## config.mk

```make
export PLATFORM = asap7
export DESIGN_NAME = i2c_target_regs
export DESIGN_NICKNAME = d
export VERILOG_FILES = /design/src/rtl/i2c_pkg.sv /design/src/rtl/i2c_sync_edge.sv /design/src/rtl/i2c_target_regs.sv
export SDC_FILE = /design/constraint.sdc
export NUM_CORES = 1
export LEC_CHECK = 0
export BUFFER_PORTS_ARGS = -buffer_cell BUFx2_ASAP7_75t_R
export CAP_MARGIN = 20
export CORE_ASPECT_RATIO = 0.6
export CORE_MARGIN = 1
export CORE_UTILIZATION = 28
export CORNER = TC
export DETAILED_ROUTE_END_ITERATION = 10
export MAX_ROUTING_LAYER = M5
export PLACE_DENSITY = 0.51
export SLEW_MARGIN = 0
export SYNTH_ARGS = -nofsm -noshare
export SYNTH_HDL_FRONTEND = slang
export SYNTH_SLANG_ARGS = --single-unit
```

## constraint.sdc

```tcl
# times in ps, capacitances in fF
create_clock -name clk -period 325 [get_ports clk]
set_input_delay 32.5 -clock clk [delete_from_list [all_inputs] [get_ports clk]]
set_output_delay 32.5 -clock clk [all_outputs]
set_load 1 [all_outputs]
```

## src/rtl/i2c_pkg.sv

```systemverilog
// Shared types for the I2C target register block: FSM state encoding and default bus address.
package i2c_pkg;

    typedef enum logic [2:0] {
        IDLE,
        ADDR,
        ACK_ADDR,
        WR_PTR,
        WR_DATA,
        RD_BYTE,
        RD_ACK
    } i2c_state_e;

    localparam logic [6:0] I2C_DEFAULT_ADDR = 7'h3C;

endpackage

```

## src/rtl/i2c_sync_edge.sv

```systemverilog
// Two-flop synchronizer with registered rise/fall flags; I2C_TARGET_GLITCH_FILTER_EN adds a
// 3-sample majority filter (edge latency 3 clk plain, 5 clk filtered).
module i2c_sync_edge (
    input  logic clk,
    input  logic rst_n,
    input  logic d_i,
    output logic level_o,
    output logic rise_o,
    output logic fall_o
);

    logic s1_q, s2_q, prev_q, rise_q, fall_q;
    logic lvl;

`ifdef I2C_TARGET_GLITCH_FILTER_EN
    logic h0_q, h1_q, filt_q;

    always_ff @(posedge clk or negedge rst_n) begin
        if (!rst_n) begin
            h0_q   <= 1'b1;
            h1_q   <= 1'b1;
            filt_q <= 1'b1;
        end else begin
            h0_q   <= s2_q;
            h1_q   <= h0_q;
            filt_q <= (s2_q & h0_q) | (s2_q & h1_q) | (h0_q & h1_q);
        end
    end

    assign lvl = filt_q;
`else
    assign lvl = s2_q;
`endif

    // Reset to the idle-bus level so leaving reset never produces a spurious edge.
    always_ff @(posedge clk or negedge rst_n) begin
        if (!rst_n) begin
            s1_q   <= 1'b1;
            s2_q   <= 1'b1;
            prev_q <= 1'b1;
            rise_q <= 1'b0;
            fall_q <= 1'b0;
        end else begin
            s1_q   <= d_i;
            s2_q   <= s1_q;
            prev_q <= lvl;
            rise_q <= lvl & ~prev_q;
            fall_q <= ~lvl & prev_q;
        end
    end

    // prev_q is the level aligned with the registered flags.
    assign level_o = prev_q;
    assign rise_o  = rise_q;
    assign fall_o  = fall_q;

endmodule

```

## src/rtl/i2c_target_regs.sv

```systemverilog
// I2C target with an auto-incrementing byte register file exported in parallel.
// Optional SCL/SDA glitch filter: define I2C_TARGET_GLITCH_FILTER_EN.
module i2c_target_regs
    import i2c_pkg::*;
#(
    parameter logic [6:0] TARGET_ADDR = I2C_DEFAULT_ADDR,
    parameter int         NREGS       = 4,
    parameter int         PTR_W       = 2
) (
    input  logic                 clk,
    input  logic                 rst_n,
    input  logic                 scl_i,
    input  logic                 sda_i,
    output logic                 sda_oe,
    output logic [8*NREGS-1:0]   reg_out,
    output logic                 wr_strobe,
    output logic [PTR_W-1:0]     wr_idx,
    output logic                 busy
);

    logic scl_lvl, scl_rise, scl_fall;
    logic sda_lvl, sda_rise, sda_fall;

    i2c_sync_edge u_scl (.clk(clk), .rst_n(rst_n), .d_i(scl_i),
                         .level_o(scl_lvl), .rise_o(scl_rise), .fall_o(scl_fall));
    i2c_sync_edge u_sda (.clk(clk), .rst_n(rst_n), .d_i(sda_i),
                         .level_o(sda_lvl), .rise_o(sda_rise), .fall_o(sda_fall));

    i2c_state_e               state_q, state_d;
    logic [2:0]               bit_cnt_q, bit_cnt_d;
    logic [7:0]               shift_q, shift_d;
    logic [PTR_W-1:0]         ptr_q, ptr_d;
    logic [NREGS-1:0][7:0]    regs_q, regs_d;
    logic                     oe_q, oe_d;
    logic                     busy_q, busy_d;
    logic                     pend_q, pend_d;
    logic                     rw_q, rw_d;
    logic                     strobe_q, strobe_d;
    logic [PTR_W-1:0]         idx_q, idx_d;
    logic [7:0]               sampled;
    logic                     start_det, stop_det;

    assign start_det = sda_fall & scl_lvl;
    assign stop_det  = sda_rise & scl_lvl;
    assign sampled   = {shift_q[6:0], sda_lvl};

    always_ff @(posedge clk or negedge rst_n) begin
        if (!rst_n) begin
            state_q   <= IDLE;
            bit_cnt_q <= '0;
            shift_q   <= '0;
            ptr_q     <= '0;
            regs_q    <= '0;
            oe_q      <= 1'b0;
            busy_q    <= 1'b0;
            pend_q    <= 1'b0;
            rw_q      <= 1'b0;
            strobe_q  <= 1'b0;
            idx_q     <= '0;
        end else begin
            state_q   <= state_d;
            bit_cnt_q <= bit_cnt_d;
            shift_q   <= shift_d;
            ptr_q     <= ptr_d;
            regs_q    <= regs_d;
            oe_q      <= oe_d;
            busy_q    <= busy_d;
            pend_q    <= pend_d;
            rw_q      <= rw_d;
            strobe_q  <= strobe_d;
            idx_q     <= idx_d;
        end
    end

    // pend_q marks a completed byte awaiting its ACK/turnaround; rises are ignored meanwhile.
    always_comb begin
        state_d   = state_q;
        bit_cnt_d = bit_cnt_q;
        shift_d   = shift_q;
        ptr_d     = ptr_q;
        regs_d    = regs_q;
        oe_d      = oe_q;
        busy_d    = busy_q;
        pend_d    = pend_q;
        rw_d      = rw_q;
        strobe_d  = 1'b0;
        idx_d     = idx_q;
        if (stop_det) begin
            state_d = IDLE;
            oe_d    = 1'b0;
            busy_d  = 1'b0;
            pend_d  = 1'b0;
        end else if (start_det) begin
            state_d   = ADDR;
            bit_cnt_d = '0;
            oe_d      = 1'b0;
            busy_d    = 1'b1;
            pend_d    = 1'b0;
        end else if (scl_rise) begin
            unique case (state_q)
                ADDR, WR_PTR, WR_DATA: begin
                    if (!pend_q) begin
                        shift_d   = sampled;
                        bit_cnt_d = bit_cnt_q + 3'd1;
                        if (bit_cnt_q == 3'd7) begin
                            if (state_q == ADDR) begin
                                if (sampled[7:1] == TARGET_ADDR) begin
                                    pend_d = 1'b1;
                                    rw_d   = sampled[0];
                                end else begin
                                    state_d = IDLE;
                                end
                            end else if (state_q == WR_PTR) begin
                                ptr_d  = sampled[PTR_W-1:0];
                                pend_d = 1'b1;
                            end else begin
                                regs_d[ptr_q] = sampled;
                                strobe_d      = 1'b1;
                                idx_d         = ptr_q;
                                ptr_d         = ptr_q + 1'b1;
                                pend_d        = 1'b1;
                            end
                        end
                    end
                end
                RD_BYTE: begin
                    bit_cnt_d = bit_cnt_q + 3'd1;
                    if (bit_cnt_q == 3'd7) pend_d = 1'b1;
                end
                RD_ACK: begin
                    if (sda_lvl) state_d = IDLE;
                    else         pend_d  = 1'b1;
                end
                default: ;
            endcase
        end else if (scl_fall) begin
            unique case (state_q)
                ADDR: begin
                    if (pend_q) begin
                        oe_d    = 1'b1;
                        pend_d  = 1'b0;
                        state_d = ACK_ADDR;
                    end
                end
                ACK_ADDR: begin
                    bit_cnt_d = '0;
                    if (rw_q) begin
                        state_d = RD_BYTE;
                        shift_d = regs_q[ptr_q];
                        oe_d    = ~regs_q[ptr_q][7];
                    end else begin
                        state_d = WR_PTR;
                        oe_d    = 1'b0;
                    end
                end
                WR_PTR, WR_DATA: begin
                    if (pend_q) begin
                        if (!oe_q) begin
                            oe_d = 1'b1;
                        end else begin
                            oe_d    = 1'b0;
                            pend_d  = 1'b0;
                            state_d = WR_DATA;
                        end
                    end
                end
                RD_BYTE: begin
                    if (pend_q) begin
                        oe_d    = 1'b0;
                        pend_d  = 1'b0;
                        ptr_d   = ptr_q + 1'b1;
                        state_d = RD_ACK;
                    end else begin
                        shift_d = {shift_q[6:0], 1'b0};
                        oe_d    = ~shift_q[6];
                    end
                end
                RD_ACK: begin
                    if (pend_q) begin
                        pend_d    = 1'b0;
                        bit_cnt_d = '0;
                        shift_d   = regs_q[ptr_q];
                        oe_d      = ~regs_q[ptr_q][7];
                        state_d   = RD_BYTE;
                    end
                end
                default: ;
            endcase
        end
    end

    assign sda_oe    = oe_q;
    assign reg_out   = regs_q;
    assign wr_strobe = strobe_q;
    assign wr_idx    = idx_q;
    assign busy      = busy_q;

endmodule

```

==> summary.md, run 1 <==
| Metric | Value |
|---|---|
| Slew Viols, Final | `0` |
| H-tree depth | `3` |
| Input/output buffers | `40` |
| R2R setup slack | `8 ps` |
| CTS tree | `built` |
| RSZ-0062 raised after global routing | `false` |
| Req. time, crit path | `between 300 and 400 ps` |
| Pwr Density | `around 6600 nW/um^2` |
| Average wire per standard cell | `between 2 and 2.5 um` |
| Setup_tns | `0 ps` |
| Most frequent cells in the layout | `INVx1, DFFASRHQNx1, TIEHIx1` |
| Core area | `197.7 um^2` |
| Num rows | `40` |
| CTS sink count | `64` |
| Final hold vios | `0` |
| Most used flip-flop cell after synthesis | `DFFASRHQNx1` |
| Final setup fails | `0` |
| Post-route DRC | `0` |
| Hold Path Class | `input port to async pin` |
| Max VDD drop | `between 2 and 2.5 mV` |
| DR vias | `roughly 4300` |
| Number of global-route vias before repair | `between 3000 and 4000` |
| Setup crit start kind | `flop` |
| Placed cells | `607` |
| Synth-to-layout area growth | `19.21%` |
| Mapped Area | `56.47 um^2` |
| Tcrit/Tclk final | `0.9763` |
| Sequential element share of the synthesized area | `0.4296` |
| 1st-iter DRT viols | `~110` |
| Static leakage | `56.28 nW` |
| CP Capture Type | `flop` |
| Post-synth cell types | `39` |
| NumNets Final | `between 500 and 600` |
| First-pass GRT wire length | `roughly 2.1 mm` |
| Asr flop ratio synth | `1.000` |
| Post-route insts no fill | `634` |
| Seq pwr share | `0.388` |
| Vias per cell | `around 6.7` |
| M4 routed WL | `between 90 and 100 um` |
| Status | `complete, no violations` |
| Clock Path Buffers | `2` |
| ANT nets after route | `0` |
| Reg-to-reg startpoint | `state_q[2]` |
| P_int | `~0.00028 W` |
| Synth warn | `1` |
| Switching power total | `0.0001626 W` |
| Worst-Margin Slew | `between 150 and 200 ps` |
| Number of inserted diodes | `0` |
| WS Path Type | `flop to flop` |
| Clk_skew | `around 4.7 ps` |
| Yosys reg bits | `64` |
| Hpwl dp | `~980 um` |
| Post-Route WL | `1.302 mm` |
| WL M2 | `about 650 um` |
| FF-to-FF path depth | `6` |
| Reg2Reg Capture Point | `reg_out[21]` |
| Gpl congestion | `between 0.6 and 0.7` |
| Total GRT Usage | `0.08158` |
| Die W | `slightly above 20 um` |
| CP Max Fanout | `16` |
| Sw frac | `0.3675` |
| Total Power | `0.0004425 W` |
| Arr. time, crit path | `363 ps` |
| Clock Power Share | `0.372` |
| Mapped Avg Cell Area | `~0.14 um^2` |
| Share of cells above drive strength 1 | `0.3592` |
| Die footprint | `264.3 um^2` |
| Ports | `41` |
| Final hold slack | `13.10 ps` |
| Minimum clock period after layout | `about 320 ps` |
| M3 wire len | `534 um` |
| Worst-path clk slew | `around 23 ps` |
| Largest net degree at the start of global routing | `35` |
| DR pass1 iterations | `4` |
| Highest clock rate | `around 3200 MHz` |
| Max-cap violations | `0` |
| Syn Inst Count | `between 400 and 500` |
| Root buf cell | `BUFx4` |
| Power share of the combinational group | `0.240` |
| Gr ovfl total | `0` |
| Worst-Skew Late Latency | `between 60 and 70 ps` |
| Relative slew margins | `0.4447` |
| Num CTS Buffers | `9` |
| Die Y | `13 um` |
| Initial core utilization | `0.2856` |
## cells by family after synthesis
kind of cell              Yosys count  share of synthesized area
AOI/OAI and AO/OA                 122                     0.2455
xor gates and xnor gates            2                   0.005680
buffers and inverters              92                     0.1077
DFF                                64                     0.4296
other                               1                  0.0007746
and+or+nand+nor                   132                     0.2107
## metrics by stage
step | utilization | setup slack, ps | area [um^2]
after floorplan | - | 13.14 | 59.22
after CTS | 0.3387 | 9.338 | 66.97
after global placement | 0.3280 | 9.362 | 64.85
final | 0.3405 | 7.699 | 67.32
after global routing | 0.3405 | 1.427 | 67.32
after detailed placement | 0.3280 | 11.04 | 64.85
## worst max-delay path, stage by stage, from the launching register on
cell and delay (ps):
DFFASRHQNx1 92, OR2x2 42, OR4x2 57, OR3x1 36
BUFx6f 26, NAND2x1 15, OA21x2 23
## how the worst max path moves through the flow
stage             startpoint     endpoint  slack, ps  cells after the start
5_1_grt           state_q[2]  reg_out[21]          1                      6
2_1_floorplan  u_scl.level_o   reg_out[5]         13                      8
3_3_place_gp      state_q[1]   shift_q[6]          9                      8
3_5_place_dp      state_q[1]   shift_q[6]         11                      8
6_report          state_q[2]  reg_out[21]          8                      6
4_1_cts           state_q[1]   shift_q[6]          9                      8
## layer usage
layer	global-route usage	part of all wire	vias to the layer above
M1	-	-	1581
M2	0.1738	0.50	2402
M3	0.1027	0.41	248
M4	0.01825	0.073	29
M5	0.01325	0.018	0
M6	-	0	0
M7	-	0	-
## sequential cells by signal, summed over array words and instances (netlist names), 2 cells and up
signal / cells
shift_q: 7
wr_idx: 2
reg_out: 32
state_q: 3
ptr_q: 2
bit_cnt_q: 3
## cell type report
| class | instances | area (um^2) |
|---|---|---|
| Sequential cell | 64 | 24.26 |
| Clock inverter | 4 | 0.3353 |
| Inverter | 68 | 3.106 |
| Fill cell | 964 | 130.4 |
| Clock buffer | 12 | 1.268 |
| Tap cell | 80 | 2.333 |
| Multi-Input combinational cell | 256 | 26.08 |
| Timing Repair Buffer | 86 | 7.130 |
| Tie cell | 64 | 2.799 |
## cells in the mapped netlist, types with 7 or more instances
master        n  area, um^2
INVx1        64       2.799
BUFx2        12      0.8748
AND2x2       16       1.400
OA211x2      17       1.983
NAND2x1      63       5.511
NOR2x1       14       1.225
AND3x1        8      0.6998
OA21x2       45       4.593
OR3x1        12       1.050
AO21x1       29       2.537
AOI211x1      7       1.225
DFFASRHQNx1  64       24.26
## power groups by stage
stage                     logic (W)  registers [W]  clock network (W)
after floorplan           0.0000697       0.000180                  0
after global placement     0.000104       0.000176                  0
after detailed placement   0.000104       0.000176                  0
after CTS                  0.000106       0.000172           0.000168
after global routing       0.000113       0.000173           0.000176
final                      0.000106       0.000172           0.000165
## timing repair
action / CTS / global route
setup buffers: 0 / 4
resized for setup: 0 / 0
endpoints found under the setup margin: 0 / 4
endpoints found under the hold margin: 24 / 0
hold buffers: 7 / 0
No activity file was read; power rests on OpenSTA's default activity.
==> run 2: changes to the inputs <==
- clock period: 325 -> 380 ps (I/O delays scaled with it)
==> run 2 against run 1 <==
First-iteration DRC count fell by 49%. Clock power shrank 19%. Setup slack better by 28 ps. Global-route usage shrank 0.14 points. Cell count shrank 3.0%. Clock skew is 0.31 ps higher. Count of clock-buffer cells in the layout down 3.
==> summary.md, run 2 (synthesis gave the netlist of run 1 again) <==
| Metric | Value |
|---|---|
| H-tree depth | `3 (unchanged)` |
| Post-route DRC | `0 (unchanged)` |
| Final hold slack | `6.145 ps (-6.952 ps)` |
| DR vias | `4193 (-1.6%)` |
| DR pass1 iterations | `4 (unchanged)` |
| Hpwl dp | `963.5 um (-1.8%)` |
| Root buf cell | `BUFx4` |
| Highest clock rate | `2907 MHz (-7.8%)` |
| Post-route insts no fill | `615 (-3.0%)` |
| WS Path Type | `flop to flop` |
| Status | `complete, no violations` |
| DP Area | `63.66 um^2 (-1.8%)` |
| NumNets Final | `535 (-3.3%)` |
| Final WS setup | `35.99 ps (+28.29 ps)` |
| Hold Path Class | `input port to async pin` |
| CP Cell Sequence | `NAND2x1, OR2x2, OR4x2, OR3x1, NAND2x1, OA21x2` |
| Number of inserted diodes | `0 (unchanged)` |
| Gr ovfl total | `0 (unchanged)` |
| Max reg flops | `32 (unchanged)` |
| ANT nets after route | `0 (unchanged)` |
| CP max stage cell | `DFFASRHQNx1` |
| Final setup fails | `0 (unchanged)` |
| Minimum clock period after layout | `344.0 ps (+26.71 ps)` |
| Die footprint | `264.3 um^2 (unchanged)` |
| Placed cells | `596 (-1.8%)` |
| Slew Viols, Final | `0 (unchanged)` |
| Gpl congestion | `0.6503 (+0.43%)` |
| CTS tree | `built` |
| Relative slew margins | `0.4048 (-0.03984)` |
| Multi-input logic area | `26.08 um^2 (unchanged)` |
| Flip-flop and latch area | `24.26 um^2 (unchanged)` |
| Setup_tns | `0 ps (unchanged)` |
| Die W | `20.33 um (unchanged)` |
| CP Capture Type | `flop` |
| Post-CTS Setup Bufs | `0 (unchanged)` |
| Worst-path clk slew | `25 ps (+2 ps)` |
| Tcrit/Tclk final | `0.9053 (-0.07103)` |
| Vias per cell | `6.818 (+1.5%)` |
| CTS sink count | `64 (unchanged)` |
| Input/output buffers | `40 (unchanged)` |
| Post_cts resized | `0 (unchanged)` |
| R2R setup slack | `36 ps (+28 ps)` |
| CP bufs+invs | `0 (-1)` |
| Average wire per standard cell | `2.119 um (+3.2%)` |
| Pwr Density | `5553 nW/um^2 (-16%)` |
| Most frequent cells in the layout | `INVx1, DFFASRHQNx1, TIEHIx1` |
| Ports | `41 (unchanged)` |
| 1st-iter DRT viols | `54 (-49%)` |
| Max VDD drop | `1.520 mV (-38%)` |
| Synth-to-layout area growth | `15.85%` |
| Post-Route WL | `1.303 mm (about the same)` |
| Final instance area | `65.42 um^2 (-2.8%)` |
| Number of global-route vias before repair | `3718 (-2.8%)` |
| Num CTS Buffers | `9 (unchanged)` |
| Largest net degree at the start of global routing | `38 (+8.6%)` |
| Pre-CTS WS | `40.03 ps (+28.99 ps)` |
| CP Max Fanout | `15 (-1)` |
| Static leakage | `52.51 nW (-6.7%)` |
| Num rows | `40 (unchanged)` |
| Fill count | `981 (+1.8%)` |
| Arr. time, crit path | `390 ps (+27 ps)` |
| Worst-Margin Slew | `190.5 ps (+12.75 ps)` |
| Core area | `197.7 um^2 (unchanged)` |
| Die Y | `13 um (unchanged)` |
| Total GRT Usage | `0.08022 (-0.001368)` |
| Initial core utilization | `0.2856 (unchanged)` |
| RSZ-0062 raised after global routing | `false` |
| First-pass GRT wire length | `2.034 mm (-1.5%)` |
| Worst-Skew Late Latency | `65 ps (about the same)` |
| Clock Path Buffers | `2 (unchanged)` |
| Max-cap violations | `0 (unchanged)` |
| CP delay by family, top | `simple AND/OR/NAND/NOR gates` |
| Clk_skew | `4.995 ps (+0.3068 ps)` |
| Setup crit start kind | `flop` |
| Most numerous cell on the critical path | `NAND2x1` |
| Final hold vios | `0 (unchanged)` |
| Share of cells above drive strength 1 | `0.3364 (-0.02276)` |
| Req. time, crit path | `426 ps (+55 ps)` |
| CP max stage delay | `79 ps (-13 ps)` |
## run 2: layer usage
metal | GRT usage | vias up | wire, um
M1 | - | 1544 | -
M2 | 0.1708 | 2375 | 641
M3 | 0.09858 | 244 | 530
M4 | 0.02196 | 30 | 107
M5 | 0.01197 | 0 | 24
M6 | - | 0 | 0
M7 | - | - | 0
## run 2: power by group
group          internal [W]  switching (W)   total, W  leakage, nW
registers          0.000138      0.0000136   0.000152         9.61
clock network     0.0000509      0.0000821   0.000133         1.74
logic             0.0000317      0.0000468  0.0000785         41.2
total              0.000221       0.000143   0.000363         52.5
## run 2: through the flow
step                      power (W)  utilization
after floorplan           0.0002133            -
after global placement    0.0002330       0.3220
after detailed placement  0.0002330       0.3220
after CTS                 0.0003668       0.3309
after global routing      0.0003788       0.3309
final                     0.0003633       0.3309
## run 2: path summary, 6_finish.rpt
kind / from / end / cells past startpoint
setup / recovery: state_q[0] / reg_out[26] / 6
hold / removal: rst_n / u_sda.fall_o / 1
setup reg to reg: state_q[0] / reg_out[26] / 6
hold reg to reg: u_scl.s1_q / u_scl.lvl / 1
max in group asynchronous: rst_n / ptr_q[1] / 2
min in group clk: scl_i / u_scl.s1_q / 3
## run 2: repair_timing
action                     CTS  global route
hold endpoints to repair     2             0
hold buffers                 4             0
setup endpoints to repair    0             0
## run 2: worst register-to-register path, stage delays in order, from the launching register on
cell	delay (ps)
DFFASRHQNx1	79
NAND2x1	21
OR2x2	33
OR4x2	57
OR3x1	79
NAND2x1	32
OA21x2	25
## run 2: cell type report
class,instances,area share
tie cells,64,0.04279
flip-flops and latches,64,0.3708
multi-input cells,256,0.3987
clock buffers,9,0.01404
well taps,80,0.03566
clock inverters,6,0.008469
inverters,68,0.04747
repair buffers,68,0.08201
==> run 3: changes to the inputs <==
- CORE_UTILIZATION: 28 -> 55
- PLACE_DENSITY: 0.51 -> 0.81
==> run 3 against run 2 <==
Die area is 44% lower. Global-route usage is 4.8 points higher. Core utilization is 32 points higher. Largest power group is now the clock network.
==> summary.md, run 3 (synthesis gave the netlist of run 1 again) <==
| Metric | Value |
|---|---|
| Status | `complete, no violations` |
| CP Max Fanout | `17 (+2)` |
| Worst-Skew Late Latency | `62 ps (-3 ps)` |
| Worst-Margin Slew | `145.6 ps (-44.81 ps)` |
| Worst-path clk slew | `21 ps (-3 ps)` |
| Setup_tns | `0 ps (unchanged)` |
| M2 GRT Util | `0.2650 (+0.09421)` |
| WS Path Type | `flop to flop` |
| Most frequent cells in the layout | `INVx1, DFFASRHQNx1, TIEHIx1` |
| Max reg flops | `32 (unchanged)` |
| R2R setup slack | `19 ps (-17 ps)` |
| Post-CTS Setup Bufs | `0 (unchanged)` |
| Core area | `98.39 um^2 (-50%)` |
| M4 Track Usage GR | `0.03880 (+0.01683)` |
| Req. time, crit path | `424 ps (about the same)` |
| Initial core utilization | `0.5739 (+0.2883)` |
| Number of global-route vias before repair | `3658 (-1.6%)` |
| Tcrit/Tclk final | `0.9503 (+0.04505)` |
| Relative slew margins | `0.5449 (+0.1400)` |
| Final hold vios | `0 (unchanged)` |
| P_int | `0.0002550 W (+16%)` |
| DR vias | `4180 (-0.31%)` |
| DP Area | `62.02 um^2 (-2.6%)` |
| Reg2Reg Capture Point | `shift_q[6]` |
| Final instance area | `64.28 um^2 (-1.7%)` |
| Post-Route WL | `1.180 mm (-9.4%)` |
| Hold buffer count at cts | `5 (+1)` |
| Average wire per standard cell | `2.024 um (-4.5%)` |
| Sw frac | `0.3388 (-0.05378)` |
| FF-to-FF path depth | `6 (unchanged)` |
| Clock Power Share | `0.409 (+0.043)` |
| Gpl congestion | `0.6596 (+1.4%)` |
| Fill count | `547 (-44%)` |
| Highest clock rate | `2769 MHz (-4.7%)` |
| Slew Viols, Final | `0 (unchanged)` |
| H-tree depth | `3 (unchanged)` |
| DR pass1 iterations | `4 (unchanged)` |
| ANT nets after route | `0 (unchanged)` |
| Hold Path Class | `input port to async pin` |
| Hpwl dp | `870.4 um (-9.7%)` |
| CTS tree | `built` |
| Seq pwr share | `0.399 (-0.019)` |
| Vias per cell | `7.170 (+5.2%)` |
| CTS sink count | `64 (unchanged)` |
| Input/output buffers | `40 (unchanged)` |
| Max VDD drop | `2.314 mV (+52%)` |
| Total GRT Usage | `0.1285 (+0.04829)` |
| Minimum clock period after layout | `361.1 ps (+17.12 ps)` |
| Power share of the combinational group | `0.192 (-0.024)` |
| Setup crit start kind | `flop` |
| Post-route DRC | `0 (unchanged)` |
| 1st-iter DRT viols | `126 (+130%)` |
| Reg-to-reg startpoint | `state_q[0]` |
| Max-cap violations | `0 (unchanged)` |
| RSZ-0062 raised after global routing | `false` |
| Num rows | `28 (-30%)` |
| NumNets Final | `526 (-1.7%)` |
| Clk_skew | `4.002 ps (-0.9936 ps)` |
| Num CTS Buffers | `9 (unchanged)` |
| Die W | `15.08 um (-26%)` |
| Largest net degree at the start of global routing | `42 (+11%)` |
| Die Y | `9.849 um (-24%)` |
| Arr. time, crit path | `406 ps (+16 ps)` |
| Post_cts resized | `0 (unchanged)` |
| Ports | `41 (unchanged)` |
| M3 Use GR | `0.1616 (+0.06302)` |
| Final setup fails | `0 (unchanged)` |
| Static leakage | `51.46 nW (-2.0%)` |
| Pwr Density | `6001 nW/um^2 (+8.1%)` |
| Util after Layout | `0.6534 (+0.3225)` |
| Switching power total | `0.0001307 W (-8.4%)` |
| Die footprint | `148.5 um^2 (-44%)` |
| Number of inserted diodes | `0 (unchanged)` |
| Share of cells above drive strength 1 | `0.3264 (-0.01007)` |
| Synth-to-layout area growth | `13.84%` |
| CP Capture Type | `flop` |
| Gr ovfl total | `0 (unchanged)` |
| Clock Path Buffers | `2 (unchanged)` |
| First-pass GRT wire length | `1.873 mm (-7.9%)` |
| Root buf cell | `BUFx4` |
| Top Usage Layer GRT | `M2` |
[run 3: power by group through the flow]
stage	Clock (W)	Sequential [W]	Combinational, W
after floorplan	0	0.000154	0.0000596
after global placement	0	0.000157	0.0000705
after global routing	0.000165	0.000155	0.0000773
after detailed placement	0	0.000157	0.0000715
final	0.000158	0.000154	0.0000741
after CTS	0.000159	0.000154	0.0000727
[run 3: cell type report]
| type | instances | area [um^2] | share of cell area |
|---|---|---|---|
| Clock inverter | 1 | 0.07290 | 0.001134 |
| Clock buffer | 15 | 1.823 | 0.02835 |
| Inverter | 68 | 3.106 | 0.04831 |
| Tap cell | 56 | 1.633 | 0.02540 |
| Multi-Input combinational cell | 256 | 26.08 | 0.4058 |
| Sequential cell | 64 | 24.26 | 0.3774 |
| Tie cell | 64 | 2.799 | 0.04355 |
| Timing Repair Buffer | 59 | 4.505 | 0.07008 |
[run 3: layer usage]
layer | wire (um) | vias to the layer above
M1 | - | 1527
M2 | 482 | 2268
M3 | 495 | 354
M4 | 175 | 31
M5 | 26 | 0
M6 | 0 | 0
M7 | 0 | -
[run 3: critical path: stages (launching register included)]
cell and delay, ps:
DFFASRHQNx1 78, BUFx3 45, OR3x1 54, OA222x2 36, AO221x1 70, AOI211x1 29, AO21x1 22
[run 3: metrics by stage]
step	hold slack, ps	setup slack, ps	std cells	total power, W
final	4.288	18.88	583	0.0003857
after global routing	3.514	12.80	583	0.0003974
after CTS	4.635	27.02	583	0.0003854
after detailed placement	43.48	31.46	562	0.0002287
after global placement	43.52	31.47	562	0.0002274
after floorplan	11.33	68.14	476	0.0002133
[run 3: how the worst max path moves through the flow]
stage                   from  depth (start not counted)    endpoint
3_3_place_gp      state_q[0]                          6  shift_q[2]
2_1_floorplan  u_scl.level_o                          8  reg_out[5]
4_1_cts           state_q[0]                          6  shift_q[6]
5_1_grt           state_q[0]                          6  shift_q[5]
6_report          state_q[0]                          6  shift_q[6]
3_5_place_dp      state_q[0]                          6  shift_q[6]
